### config.mk
export PLATFORM = ihp-sg13g2
export DESIGN_NAME = game_end_ctrl
export DESIGN_NICKNAME = d
export VERILOG_FILES = /design/src/rtl/game_end_ctrl.sv
export SDC_FILE = /design/constraint.sdc
export NUM_CORES = 1
export LEC_CHECK = 0
export BUFFER_PORTS_ARGS = -buffer_cell sg13g2_buf_2
export CAP_MARGIN = 20
export CORE_UTILIZATION = 61
export DETAILED_ROUTE_END_ITERATION = 8
export HOLD_SLACK_MARGIN = 0.15
export PLACE_DENSITY = 0.94
export SLEW_MARGIN = 20
export SYNTH_ARGS = -nofsm -noshare
export SYNTH_HDL_FRONTEND = slang
export SYNTH_SLANG_ARGS = --single-unit
### constraint.sdc
create_clock -name Clk -period 2.1 [get_ports Clk]
set_input_delay 0.315 -clock Clk [delete_from_list [all_inputs] [get_ports Clk]]
set_output_delay 0.315 -clock Clk [all_outputs]
set_load 0.005 [all_outputs]
### src/rtl/game_end_ctrl.sv
// End-of-game banner sequencer: latches the result, slides the banner in per frame,
// holds it until a fresh R press, then pulses restart_req for one cycle.
module game_end_ctrl #(
  parameter int SLIDE_START = 64,
  parameter int SLIDE_STEP  = 1,
  parameter int HOLD_MIN    = 30
) (
  input  logic       Clk,
  input  logic       Reset,
  input  logic       frame_tick,
  input  logic       win_valid,
  input  logic       win_color,
  input  logic       board_full,
  input  logic       r_pressed,
  output logic       is_ending_exist,
  output logic       white_win,
  output logic       black_win,
  output logic       tie,
  output logic [6:0] slide_offset,
  output logic       input_lock,
  output logic       restart_req
);

  typedef enum logic [1:0] {PLAY, SLIDE, HOLD, CLEAR} state_t;

  localparam logic [6:0] START_OFF = 7'(SLIDE_START);
  localparam logic [7:0] STEP8     = 8'(SLIDE_STEP);
  localparam logic [7:0] HOLD8     = 8'(HOLD_MIN);

  state_t     state_q;
  logic [7:0] hold_cnt_q;
  logic       r_prev_q;
  logic [7:0] off_diff;
  logic [6:0] slide_d;
  logic       r_rise;

  // Eight-bit subtraction: bit 7 set means the step overshot zero.
  assign off_diff = {1'b0, slide_offset} - STEP8;
  assign slide_d  = off_diff[7] ? 7'd0 : off_diff[6:0];
  assign r_rise   = r_pressed && !r_prev_q;

  // Edge history keeps sampling through Reset so a held key never looks like a new press.
  always_ff @(posedge Clk) begin
    r_prev_q <= r_pressed;
  end

  always_ff @(posedge Clk) begin
    if (Reset) begin
      state_q         <= PLAY;
      hold_cnt_q      <= 8'd0;
      is_ending_exist <= 1'b0;
      white_win       <= 1'b0;
      black_win       <= 1'b0;
      tie             <= 1'b0;
      input_lock      <= 1'b0;
      restart_req     <= 1'b0;
      slide_offset    <= START_OFF;
    end else begin
      case (state_q)
        PLAY: begin
          if (win_valid || board_full) begin
            white_win       <= win_valid && !win_color;
            black_win       <= win_valid && win_color;
            tie             <= !win_valid;
            is_ending_exist <= 1'b1;
            input_lock      <= 1'b1;
            slide_offset    <= START_OFF;
            state_q         <= SLIDE;
          end
        end
        SLIDE: begin
          if (frame_tick) begin
            slide_offset <= slide_d;
            if (slide_d == 7'd0) begin
              state_q    <= HOLD;
              hold_cnt_q <= 8'd0;
            end
          end
        end
        HOLD: begin
          slide_offset <= 7'd0;
          if (r_rise && hold_cnt_q == HOLD8) begin
            state_q         <= CLEAR;
            restart_req     <= 1'b1;
            white_win       <= 1'b0;
            black_win       <= 1'b0;
            tie             <= 1'b0;
            is_ending_exist <= 1'b0;
            input_lock      <= 1'b0;
            slide_offset    <= START_OFF;
          end else if (frame_tick && hold_cnt_q < HOLD8) begin
            hold_cnt_q <= hold_cnt_q + 8'd1;
          end
        end
        CLEAR: begin
          restart_req <= 1'b0;
          state_q     <= PLAY;
        end
        default: state_q <= PLAY;
      endcase
    end
  end

endmodule

After elaboration in Yosys (flattened, before gate mapping)
Index checks and enable logic that the tools add are counted.
- memories: 0
- bits in latches: 0
- bits of input ports: 7
- bits in registers: 23
- bits in writable memories: 0
- bits in read-only memories: 0
- output and inout bits: 13
- word-level logic and storage cells: 68
- add/sub/neg operators: 2
- multipliers: 0
- order comparisons: 1
- div/mod/pow operators: 0
- shift-type cells: 0
- multiplexer cells: 26
- reduce and logical (&&, ||, !) cells: 20
- bitwise logic cells: 0
- equality and inequality tests: 10
- operator list (cell ; number):
    $mux 8 ; 4
    $mux 7 ; 4
    $pmux 7 s3 ; 1
    $pmux 8 s2 ; 1
    $ne 2x2->1 const B ; 6
    $pmux 1 s2 ; 5
    $add 8x1->8 const B ; 1
    $eq 8x5->1 const B ; 1
    $lt 8x5->1 const B ; 1
    $mux 2 ; 4
    $pmux 2 s4 ; 1
    $sub 7x1->8 const B ; 1
    $logic_not 7->1 ; 1
    $mux 1 ; 6
    $reduce_and 3->1 ; 2
    $reduce_bool 2->1 ; 3
    $logic_and 1x1->1 ; 5
    $reduce_and 5->1 ; 1
    $eq 2x2->1 const B ; 2
    $reduce_and 4->1 ; 1
    $logic_not 1->1 ; 3
    $reduce_bool 3->1 ; 1
    $eq 2x1->1 const B ; 1
    $logic_not 2->1 ; 1
    other kinds (2) ; 2

Logic depth before layout (Yosys ltp)
Gate-level depths: netlist of the first run.
- word-level depth: 6
- depth in mapped cells: 6
- mapped depth without buffers: 4

Worst setup path before layout of the first run
Ideal clock, no wire load.
- kind: in2reg
- start point: in frame_tick
- end point: reg hold_cnt_q[1]
- stages on the path: 4
- setup time: 124 ps
- arrival: 827 ps
- slack: 1149 ps
- cell sequence: nor2b_1 nand4_1 a22oi_1 o21ai_1
- cells in the longest elaborated chain, start to end: 3
- ends and longest elaborated chain (what ; line ; text):
    from (decl) ; 10 ; input logic frame_tick,
    $logic_and 1x1->1 ; 91 ; end else if (frame_tick && hold_cnt_q < HOLD8) begin
    $ne 2x2->1 (no line) ; - ;
    $reduce_and 5->1 (no line) * ; - ;
    to (signal assigned) ; 92 ; hold_cnt_q <= hold_cnt_q + 8'd1;
    to (decl) ; 31 ; logic [7:0] hold_cnt_q;
Mark *: on every way between the ends. The rest lies on a longest branch, timed or not.
A chain may end at the register's enable or synchronous reset.

Worst setup path after layout of the first run
- start point: reg state_q[1]
- end point: reg hold_cnt_q[4]
- cells in the longest elaborated chain, start to end: 3
- ends and longest elaborated chain (what ; line ; text):
    from (decl) ; 30 ; state_t state_q;
    from (signal assigned) ; 49 ; state_q <= PLAY;
    from (signal assigned) ; 68 ; state_q <= SLIDE;
    from (signal assigned) ; 75 ; state_q <= HOLD;
    $eq 2x2->1 / $eq 2x1->1 (equally long branches) ; 59 ; case (state_q)
    $ne 2x2->1 (no line) / $reduce_bool 2->1 (equally long branches) ; - ;
    $reduce_and 5->1 (no line) ; - ;
Several ways; a longest one is shown, not always the timed one.

==> summary.md, run 1 <==
| Metric | Value |
|---|---|
| Result of the run | finished clean |
| Final setup violating endpoints | 0 |
| Placeable Area | 3774 um2 |
| Final cycle utilization of the critical path | 0.6099 |
| Synthesized flop and latch total | 23 |
| Cells after synthesis | 163 |
| Wire length the detailed router placed on Metal2 | roughly 2.3 mm |
| Number of instances resized during post-cts repair | 0 |
| Die width | around 98 um |
| Mean number of vias per cell | about 6.5 |
| Max-slew headroom | 0.8385 |
| Area delta synth->final | 15.31% |
| Number of pins with negative max-slew slack in the final report | 0 |
| Via count of the first global-routing pass | around 1300 |
| Worst setup path class | flip-flop to flip-flop |
| Antenna-violating nets left | 0 |
| Required arrival time at the worst endpoint | around 2200 ps |
| Min Tclk post-route | about 1300 ps |
| Cts hold-fix bufs | 0 |
| Num CTS Buffers | 5 |
| Number of nets in the final layout | approximately 220 |
| Post-Route Skew | ~11 ps |
| Drc violations | 0 |
| Worst path cell trace | buf_1 > nor2b_2 > nand4_1 > a21oi_1 > o21ai_1 |
| Count of routing violations after the opening detailed-route iteration | 162 |
| Max-fanout violation count | 0 |
| GPL Wtd Cong | approximately 0.45 |
| Global route overflow | 0 |
| Final worst hold slack | around 200 ps |
| Actual transition at the worst max-transition pin | 404.9 ps |
| Filler instances | about 180 |
| Power per cell area | 300.4 nW/um2 |
| TAP cells | 0 |
| H-tree depth | 2 |
| TritonCTS clock tree | built |
| Endpoints failing hold | 0 |
| Endpoint kind of the worst setup timing path | flip-flop |
| Max rail drop VDD | around 3400 uV |
| Biggest fanout along the worst timing path | 6 |
| Clock-pin slew reported for the worst setup and hold paths after clock tree synthesis | 70 ps |
| Combined flip-flop and latch cell area | 1127 um2 |
| Netlist area before placement | around 2400 um2 |
| Area of the multi-input gates | between 1000 and 1500 um2 |
| Final Instance Area | 2801 um2 |
| Starting utilization of the core area | 0.6438 |
| RSZ-0062 raised after global routing | no |
| Mean area per synthesized cell | 14.90 um2 |
| Die extent in y | between 90 and 100 um |
| Clock sinks | 23 |
| Largest net degree at the start of global routing | 9 |
| Detailed Route WL | 4.676 mm |
| Max cap viols | 0 |
| Global-route wire length before repair | 7.826 mm |
| Worst Setup Start Kind | flip-flop |
| CTS root buffer | sg13g2_buf_2 |
| Total via count in the routed design | 1367 |
| Port-buffer cells | 19 |
| Count of buffer and inverter cells on the critical path | 1 |
| Clock Path Buffers | 2 |
| Number of distinct library cell variants in the gate-level netlist after synthesis | 27 |
| Fraction of layout instances using a drive strength above 1 | 0.1280 |
| Maximum clock rate | 780.8 MHz |
| Worst path slowest cell | sg13g2_nand4_1 |
| Critical Path AT | around 1400 ps |
| Insertion delay of the later-clocked pin in the worst-skew pair | 200 ps |
| Setup repair bufs after CTS | 0 |
| Initial antenna violation count | 0 |
| Detail Route Metal4 WL | between 400 and 500 um |
| HPWL after detailed placement | about 3.7 mm |
| Diode insertion count for antenna repair | 0 |
| Die footprint | between 9000 and 10000 um2 |
| Total number of yosys warnings | 1 |
| Total placed instance area | roughly 2800 um2 |
| Worst hold-check path type | input port to flip-flop |
| Final sum of negative setup slack | 0 ps |
| Gr usage total | 0.07307 |
| # rows | 16 |
| Sequential area share after synthesis | 0.4638 |
| Length of routed Metal3 wiring | ~1.9 mm |
| I/O pins | 20 |
| Leakage Power | slightly above 70 nW |
| Number of detailed-route iterations in the first pass | 4 |
| Largest delay contributor family on the critical path | simple AND/OR/NAND/NOR gates |
| Routed len/inst | roughly 22 um |
| Delay of the slowest cell on the worst path | ~340 ps |
## metrics by stage
| stage | setup WS (ps) | cells | total power [mW] | utilization |
|---|---|---|---|---|
| after global placement | 898.3 | 205 | 0.7068 | 0.7288 |
| after global routing | 689.6 | 211 | 0.8729 | 0.7423 |
| after floorplan | 1149 | 185 | 0.6797 | - |
| after detailed placement | 864.4 | 205 | 0.7114 | 0.7288 |
| after CTS | 835.3 | 211 | 0.8425 | 0.7423 |
| final | 819.3 | 211 | 0.8416 | 0.7423 |
## final timing paths
path                    start             to  slack (ps)  cells past startpoint
setup / recovery   state_q[1]  hold_cnt_q[4]         820                      5
hold / removal      r_pressed       r_prev_q         200                      1
setup reg to reg   state_q[1]  hold_cnt_q[4]         820                      5
hold reg to reg   restart_req    restart_req         290                      2
## area by class of cell
| cell class | instances | area share |
|---|---|---|
| Multi-Input combinational cell | 124 | 0.4229 |
| Sequential cell | 23 | 0.4022 |
| Timing Repair Buffer | 26 | 0.07966 |
| Tie cell | 23 | 0.05959 |
| Inverter | 9 | 0.01749 |
| Clock buffer | 5 | 0.01619 |
| Clock inverter | 1 | 0.001943 |
## state kept, by name, indices dropped and copies added (netlist names)
| name | count |
|---|---|
| input_lock | 1 |
| restart_req | 1 |
| tie | 1 |
| black_win | 1 |
| slide_offset | 7 |
| r_prev_q | 1 |
| white_win | 1 |
| hold_cnt_q | 8 |
| state_q | 2 |
## power by group
| part | switching [mW] | internal, mW | total (mW) |
|---|---|---|---|
| clock network | 0.0891 | 0.0491 | 0.138 |
| registers | 0.0130 | 0.603 | 0.616 |
| logic | 0.0515 | 0.0355 | 0.0870 |
| total | 0.154 | 0.688 | 0.842 |
## cell usage after synthesis
library cell | instances | share of area
sg13g2_tiehi | 1 | 0.0030
sg13g2_nand4_1 | 10 | 0.045
sg13g2_nor2b_2 | 1 | 0.0052
sg13g2_nor3_2 | 2 | 0.013
sg13g2_buf_8 | 1 | 0.0097
sg13g2_nor4_1 | 2 | 0.0090
sg13g2_nand2b_1 | 2 | 0.0075
sg13g2_dfrbpq_1 | 23 | 0.46
sg13g2_or2_1 | 3 | 0.011
sg13g2_and2_1 | 2 | 0.0075
sg13g2_a21oi_1 | 17 | 0.063
sg13g2_o21ai_1 | 12 | 0.045
sg13g2_buf_2 | 1 | 0.0037
sg13g2_a22oi_1 | 6 | 0.027
sg13g2_nor2b_1 | 6 | 0.022
sg13g2_nand3_1 | 8 | 0.030
sg13g2_inv_1 | 9 | 0.020
sg13g2_nand3b_1 | 3 | 0.016
sg13g2_nor2_1 | 16 | 0.048
sg13g2_buf_1 | 4 | 0.012
sg13g2_and3_1 | 1 | 0.0052
sg13g2_a21o_1 | 2 | 0.010
sg13g2_nand2_1 | 14 | 0.042
sg13g2_and4_1 | 3 | 0.018
sg13g2_nor3_1 | 9 | 0.034
sg13g2_or3_1 | 1 | 0.0052
sg13g2_or4_1 | 4 | 0.024
## cell usage in the layout, fill, tap and decap left out, types with 3 or more instances in the layout
cell and n:
sg13g2_and4_1 3, sg13g2_or2_1 3, sg13g2_a22oi_1 6, sg13g2_a21oi_1 17, sg13g2_nand4_1 10, sg13g2_nand3b_1 3
sg13g2_inv_1 10, sg13g2_nor2_1 16, sg13g2_or4_1 4, sg13g2_buf_1 7, sg13g2_nor2b_1 6, sg13g2_buf_2 24
sg13g2_nand3_1 8, sg13g2_tiehi 23, sg13g2_nor3_1 9, sg13g2_nand2_1 14, sg13g2_dfrbpq_1 23, sg13g2_o21ai_1 12
## metal layers
metal   part of all wire  track usage  vias to the layer above
Metal3              0.40       0.1017                       85
Metal2              0.50       0.2000                      601
Metal1                 -            -                      679
Metal5           0.00043            0                        -
Metal4             0.094     0.004167                        2
## worst register-to-register path, delay by kind of cell, from the launching register on
kind / cells / stage delay [ps]
compound gates: 2 / 270
buf+inv: 1 / 140
simple gates: 2 / 530
flops: 1 / 230
## kinds of logic (layout without fill, tap and decap cells)
kind of cell,after synthesis,in the layout,synth area share
AO/OA/AOI/OAI,37,37,0.1456
buffers and inverters,15,41,0.04556
flip-flops,23,23,0.4638
other,1,23,0.002988
AND/OR/NAND/NOR,87,87,0.3421
(Power assumes the default switching activity.)
==> inputs of run 2 (changes only) <==
--- a/config.mk
+++ b/config.mk
@@ -7,10 +7,10 @@
 export LEC_CHECK = 0
 export BUFFER_PORTS_ARGS = -buffer_cell sg13g2_buf_2
 export CAP_MARGIN = 20
-export CORE_UTILIZATION = 61
+export CORE_UTILIZATION = 51
 export DETAILED_ROUTE_END_ITERATION = 8
 export HOLD_SLACK_MARGIN = 0.15
-export PLACE_DENSITY = 0.94
+export PLACE_DENSITY = 0.84
 export SLEW_MARGIN = 20
 export SYNTH_ARGS = -nofsm -noshare
 export SYNTH_HDL_FRONTEND = slang
==> constraint.sdc (replaced) <==
create_clock -name Clk -period 1.04 [get_ports Clk]
set_input_delay 0.156 -clock Clk [delete_from_list [all_inputs] [get_ports Clk]]
set_output_delay 0.156 -clock Clk [all_outputs]
set_load 0.005 [all_outputs]
==> run 2 against run 1 <==
Net effect: final cell count is 12% higher; combinational power is 140% higher; sequential cell count stayed put; non-clock buffer count is 25 higher; die area is 12% higher; largest cell class unchanged; highest routed layer is now Metal4.
==> summary.md, run 2 (synthesis results as in run 1) <==
| Metric | Value |
|---|---|
| Result of the run | finished clean |
| Post-Route Skew | roughly 11 ps |
| TAP cells | 0 |
| Area of the multi-input gates | ~1200 um2 |
| Global-route wire length before repair | ~8 mm |
| Most used cells in the layout excluding fill and tap cells | sg13g2_buf_2 (29), sg13g2_buf_1 (24), sg13g2_tiehi (23) |
| Largest registers in the final layout | hold_cnt_q: 8 flops, slide_offset: 7 flops, state_q: 2 flops |
| Finished Layout Cells | between 200 and 250 |
| Power per cell area | around 570 nW/um2 |
| Number of flip-flops in the largest register | 8 |
| HPWL after detailed placement | approximately 3.7 mm |
| Max-fanout violation count | 0 |
| RSZ-0062 raised after global routing | yes |
| Clock-pin slew reported for the worst setup and hold paths after clock tree synthesis | around 70 ps |
| Worst setup path class | input port to flip-flop |
| Largest delay contributor family on the critical path | buffers and inverters |
| Critical Path AT | around 1100 ps |
| Fraction of layout instances using a drive strength above 1 | 0.1780 |
| Via count of the first global-routing pass | between 1000 and 1500 |
| Number of detailed-route iterations in the first pass | 4 |
| Largest net degree at the start of global routing | 9 |
| GPL Wtd Cong | 0.4583 |
| Number of nets in the final layout | between 200 and 250 |
| Actual transition at the worst max-transition pin | approximately 200 ps |
| Final Instance Area | 3045 um2 |
| Max rail drop VDD | roughly 4300 uV |
| Worst hold-check path type | input port to flip-flop |
| Final sum of negative setup slack | 0 ps |
| Clock Path Buffers | 2 |
| Required arrival time at the worst endpoint | around 1100 ps |
| Count of buffer and inverter cells on the critical path | 4 |
| Die width | approximately 100 um |
| Mean number of vias per cell | between 5 and 6 |
| # rows | 17 |
| Most common cell after layout, fill and taps aside | sg13g2_buf_2 |
| Filler instances | around 230 |
| Initial antenna violation count | 0 |
| Starting utilization of the core area | 0.5508 |
| H-tree depth | 2 |
| Max-slew headroom | 0.9211 |
| Max cap viols | 0 |
| Area delta synth->final | 25.32% |
| Detailed Route WL | between 5 and 6 mm |
| Antenna-violating nets left | 0 |
| Diode insertion count for antenna repair | 0 |
| Port-buffer cells | 19 |
| Delay of the slowest cell on the worst path | 360 ps |
| Combined flip-flop and latch cell area | roughly 1100 um2 |
| Maximum clock rate | roughly 1000 MHz |
| Register name with the most flops | hold_cnt_q |
| Biggest fanout along the worst timing path | 7 |
| Setup slack after placement | about 3.4 ps |
| Global route overflow | 0 |
| Clock sinks | 23 |
| Count of routing violations after the opening detailed-route iteration | around 140 |
| Placeable Area | approximately 4400 um2 |
| Leakage Power | 98.40 nW |
| Total power consumption of the routed design | approximately 1.7 mW |
| Insertion delay of the later-clocked pin in the worst-skew pair | roughly 200 ps |
| Setup slack of the critical path after layout | slightly above 60 ps |
| Total placed instance area | between 2000 and 3000 um2 |
| Die extent in y | 104.0 um |
| Final cycle utilization of the critical path | 0.9414 |
| Total via count in the routed design | approximately 1400 |
| Worst Setup Start Kind | input port |
| Most frequent CP cell | sg13g2_buf_2 |
| Worst path cell trace | dlygate4sd3_1 > buf_2 > inv_1 > buf_2 > nand2_1 > o21ai_1 |
| Die footprint | ~11000 um2 |
| Endpoints failing hold | 0 |
| Worst path slowest cell | sg13g2_dlygate4sd3_1 |
| Utilization after layout | 0.6903 |
| I/O pins | 20 |
| Total instance count after detailed placement | approximately 220 |
| Drc violations | 0 |
| TritonCTS clock tree | built |
| CTS root buffer | sg13g2_buf_2 |
| Gr usage total | 0.06515 |
| Final worst hold slack | ~190 ps |
| Final setup violating endpoints | 0 |
| Number of pins with negative max-slew slack in the final report | 0 |
| Endpoint kind of the worst setup timing path | flip-flop |
| Routed len/inst | roughly 21 um |
| Min Tclk post-route | 979.1 ps |
| Num CTS Buffers | 5 |
## run 2: cell count changes in the layout (fill, tap and decap cells not counted), moves of 2 or more
cell | previous run | this run
sg13g2_dfrbpq_2 | 0 | 6
sg13g2_buf_2 | 24 | 29
sg13g2_nor2b_2 | 1 | 3
sg13g2_dlygate4sd3_1 | 0 | 3
sg13g2_nor2b_1 | 6 | 4
sg13g2_dfrbpq_1 | 23 | 17
sg13g2_buf_1 | 7 | 24
## run 2: final timing paths
kind | start | depth (start not counted) | endpoint | slack [ps]
worst max-delay path | Reset | 6 | hold_cnt_q[3] | 60
worst min-delay path | win_valid | 3 | black_win | 190
worst max register to register | state_q[1] | 5 | hold_cnt_q[2] | 60
worst min register to register | restart_req | 2 | restart_req | 290
## run 2: metal layers
metal,part of all wire,track usage,up-vias,wire [um]
Metal2,0.56,0.1835,618,2825
Metal1,-,-,733,-
Metal5,0,0,-,0
Metal3,0.37,0.08684,63,1862
Metal4,0.067,0.003607,0,335
## run 2: cell type report
class / count / area share
multi-input combinational: 124 / 0.3939
sequential: 23 / 0.3737
timing repair buffer: 51 / 0.1448
tie: 23 / 0.05483
inverter: 9 / 0.01609
clock buffer: 5 / 0.01490
clock inverter: 1 / 0.001788
## run 2: power breakdown
part	internal, mW	total [mW]	switching [mW]
registers	1.22	1.24	0.0229
clock network	0.0993	0.281	0.182
logic	0.0916	0.207	0.115
total	1.41	1.73	0.320
## run 2: worst reg2reg max path: cells and delay by family (launching register included)
family	cells	stage delay, ps
compound gates	1	110
simple gates	3	450
flops	1	230
buf+inv	1	80
## run 2: timing repair
item                                   4_1_cts  5_1_grt
endpoints found under the hold margin        4        0
pin swaps                                    1        4
setup endpoints to repair                    4       12
hold buffers                                 3        0
gates cloned                                 0        0
setup buffers                                1        7
gates resized for setup                      1       13
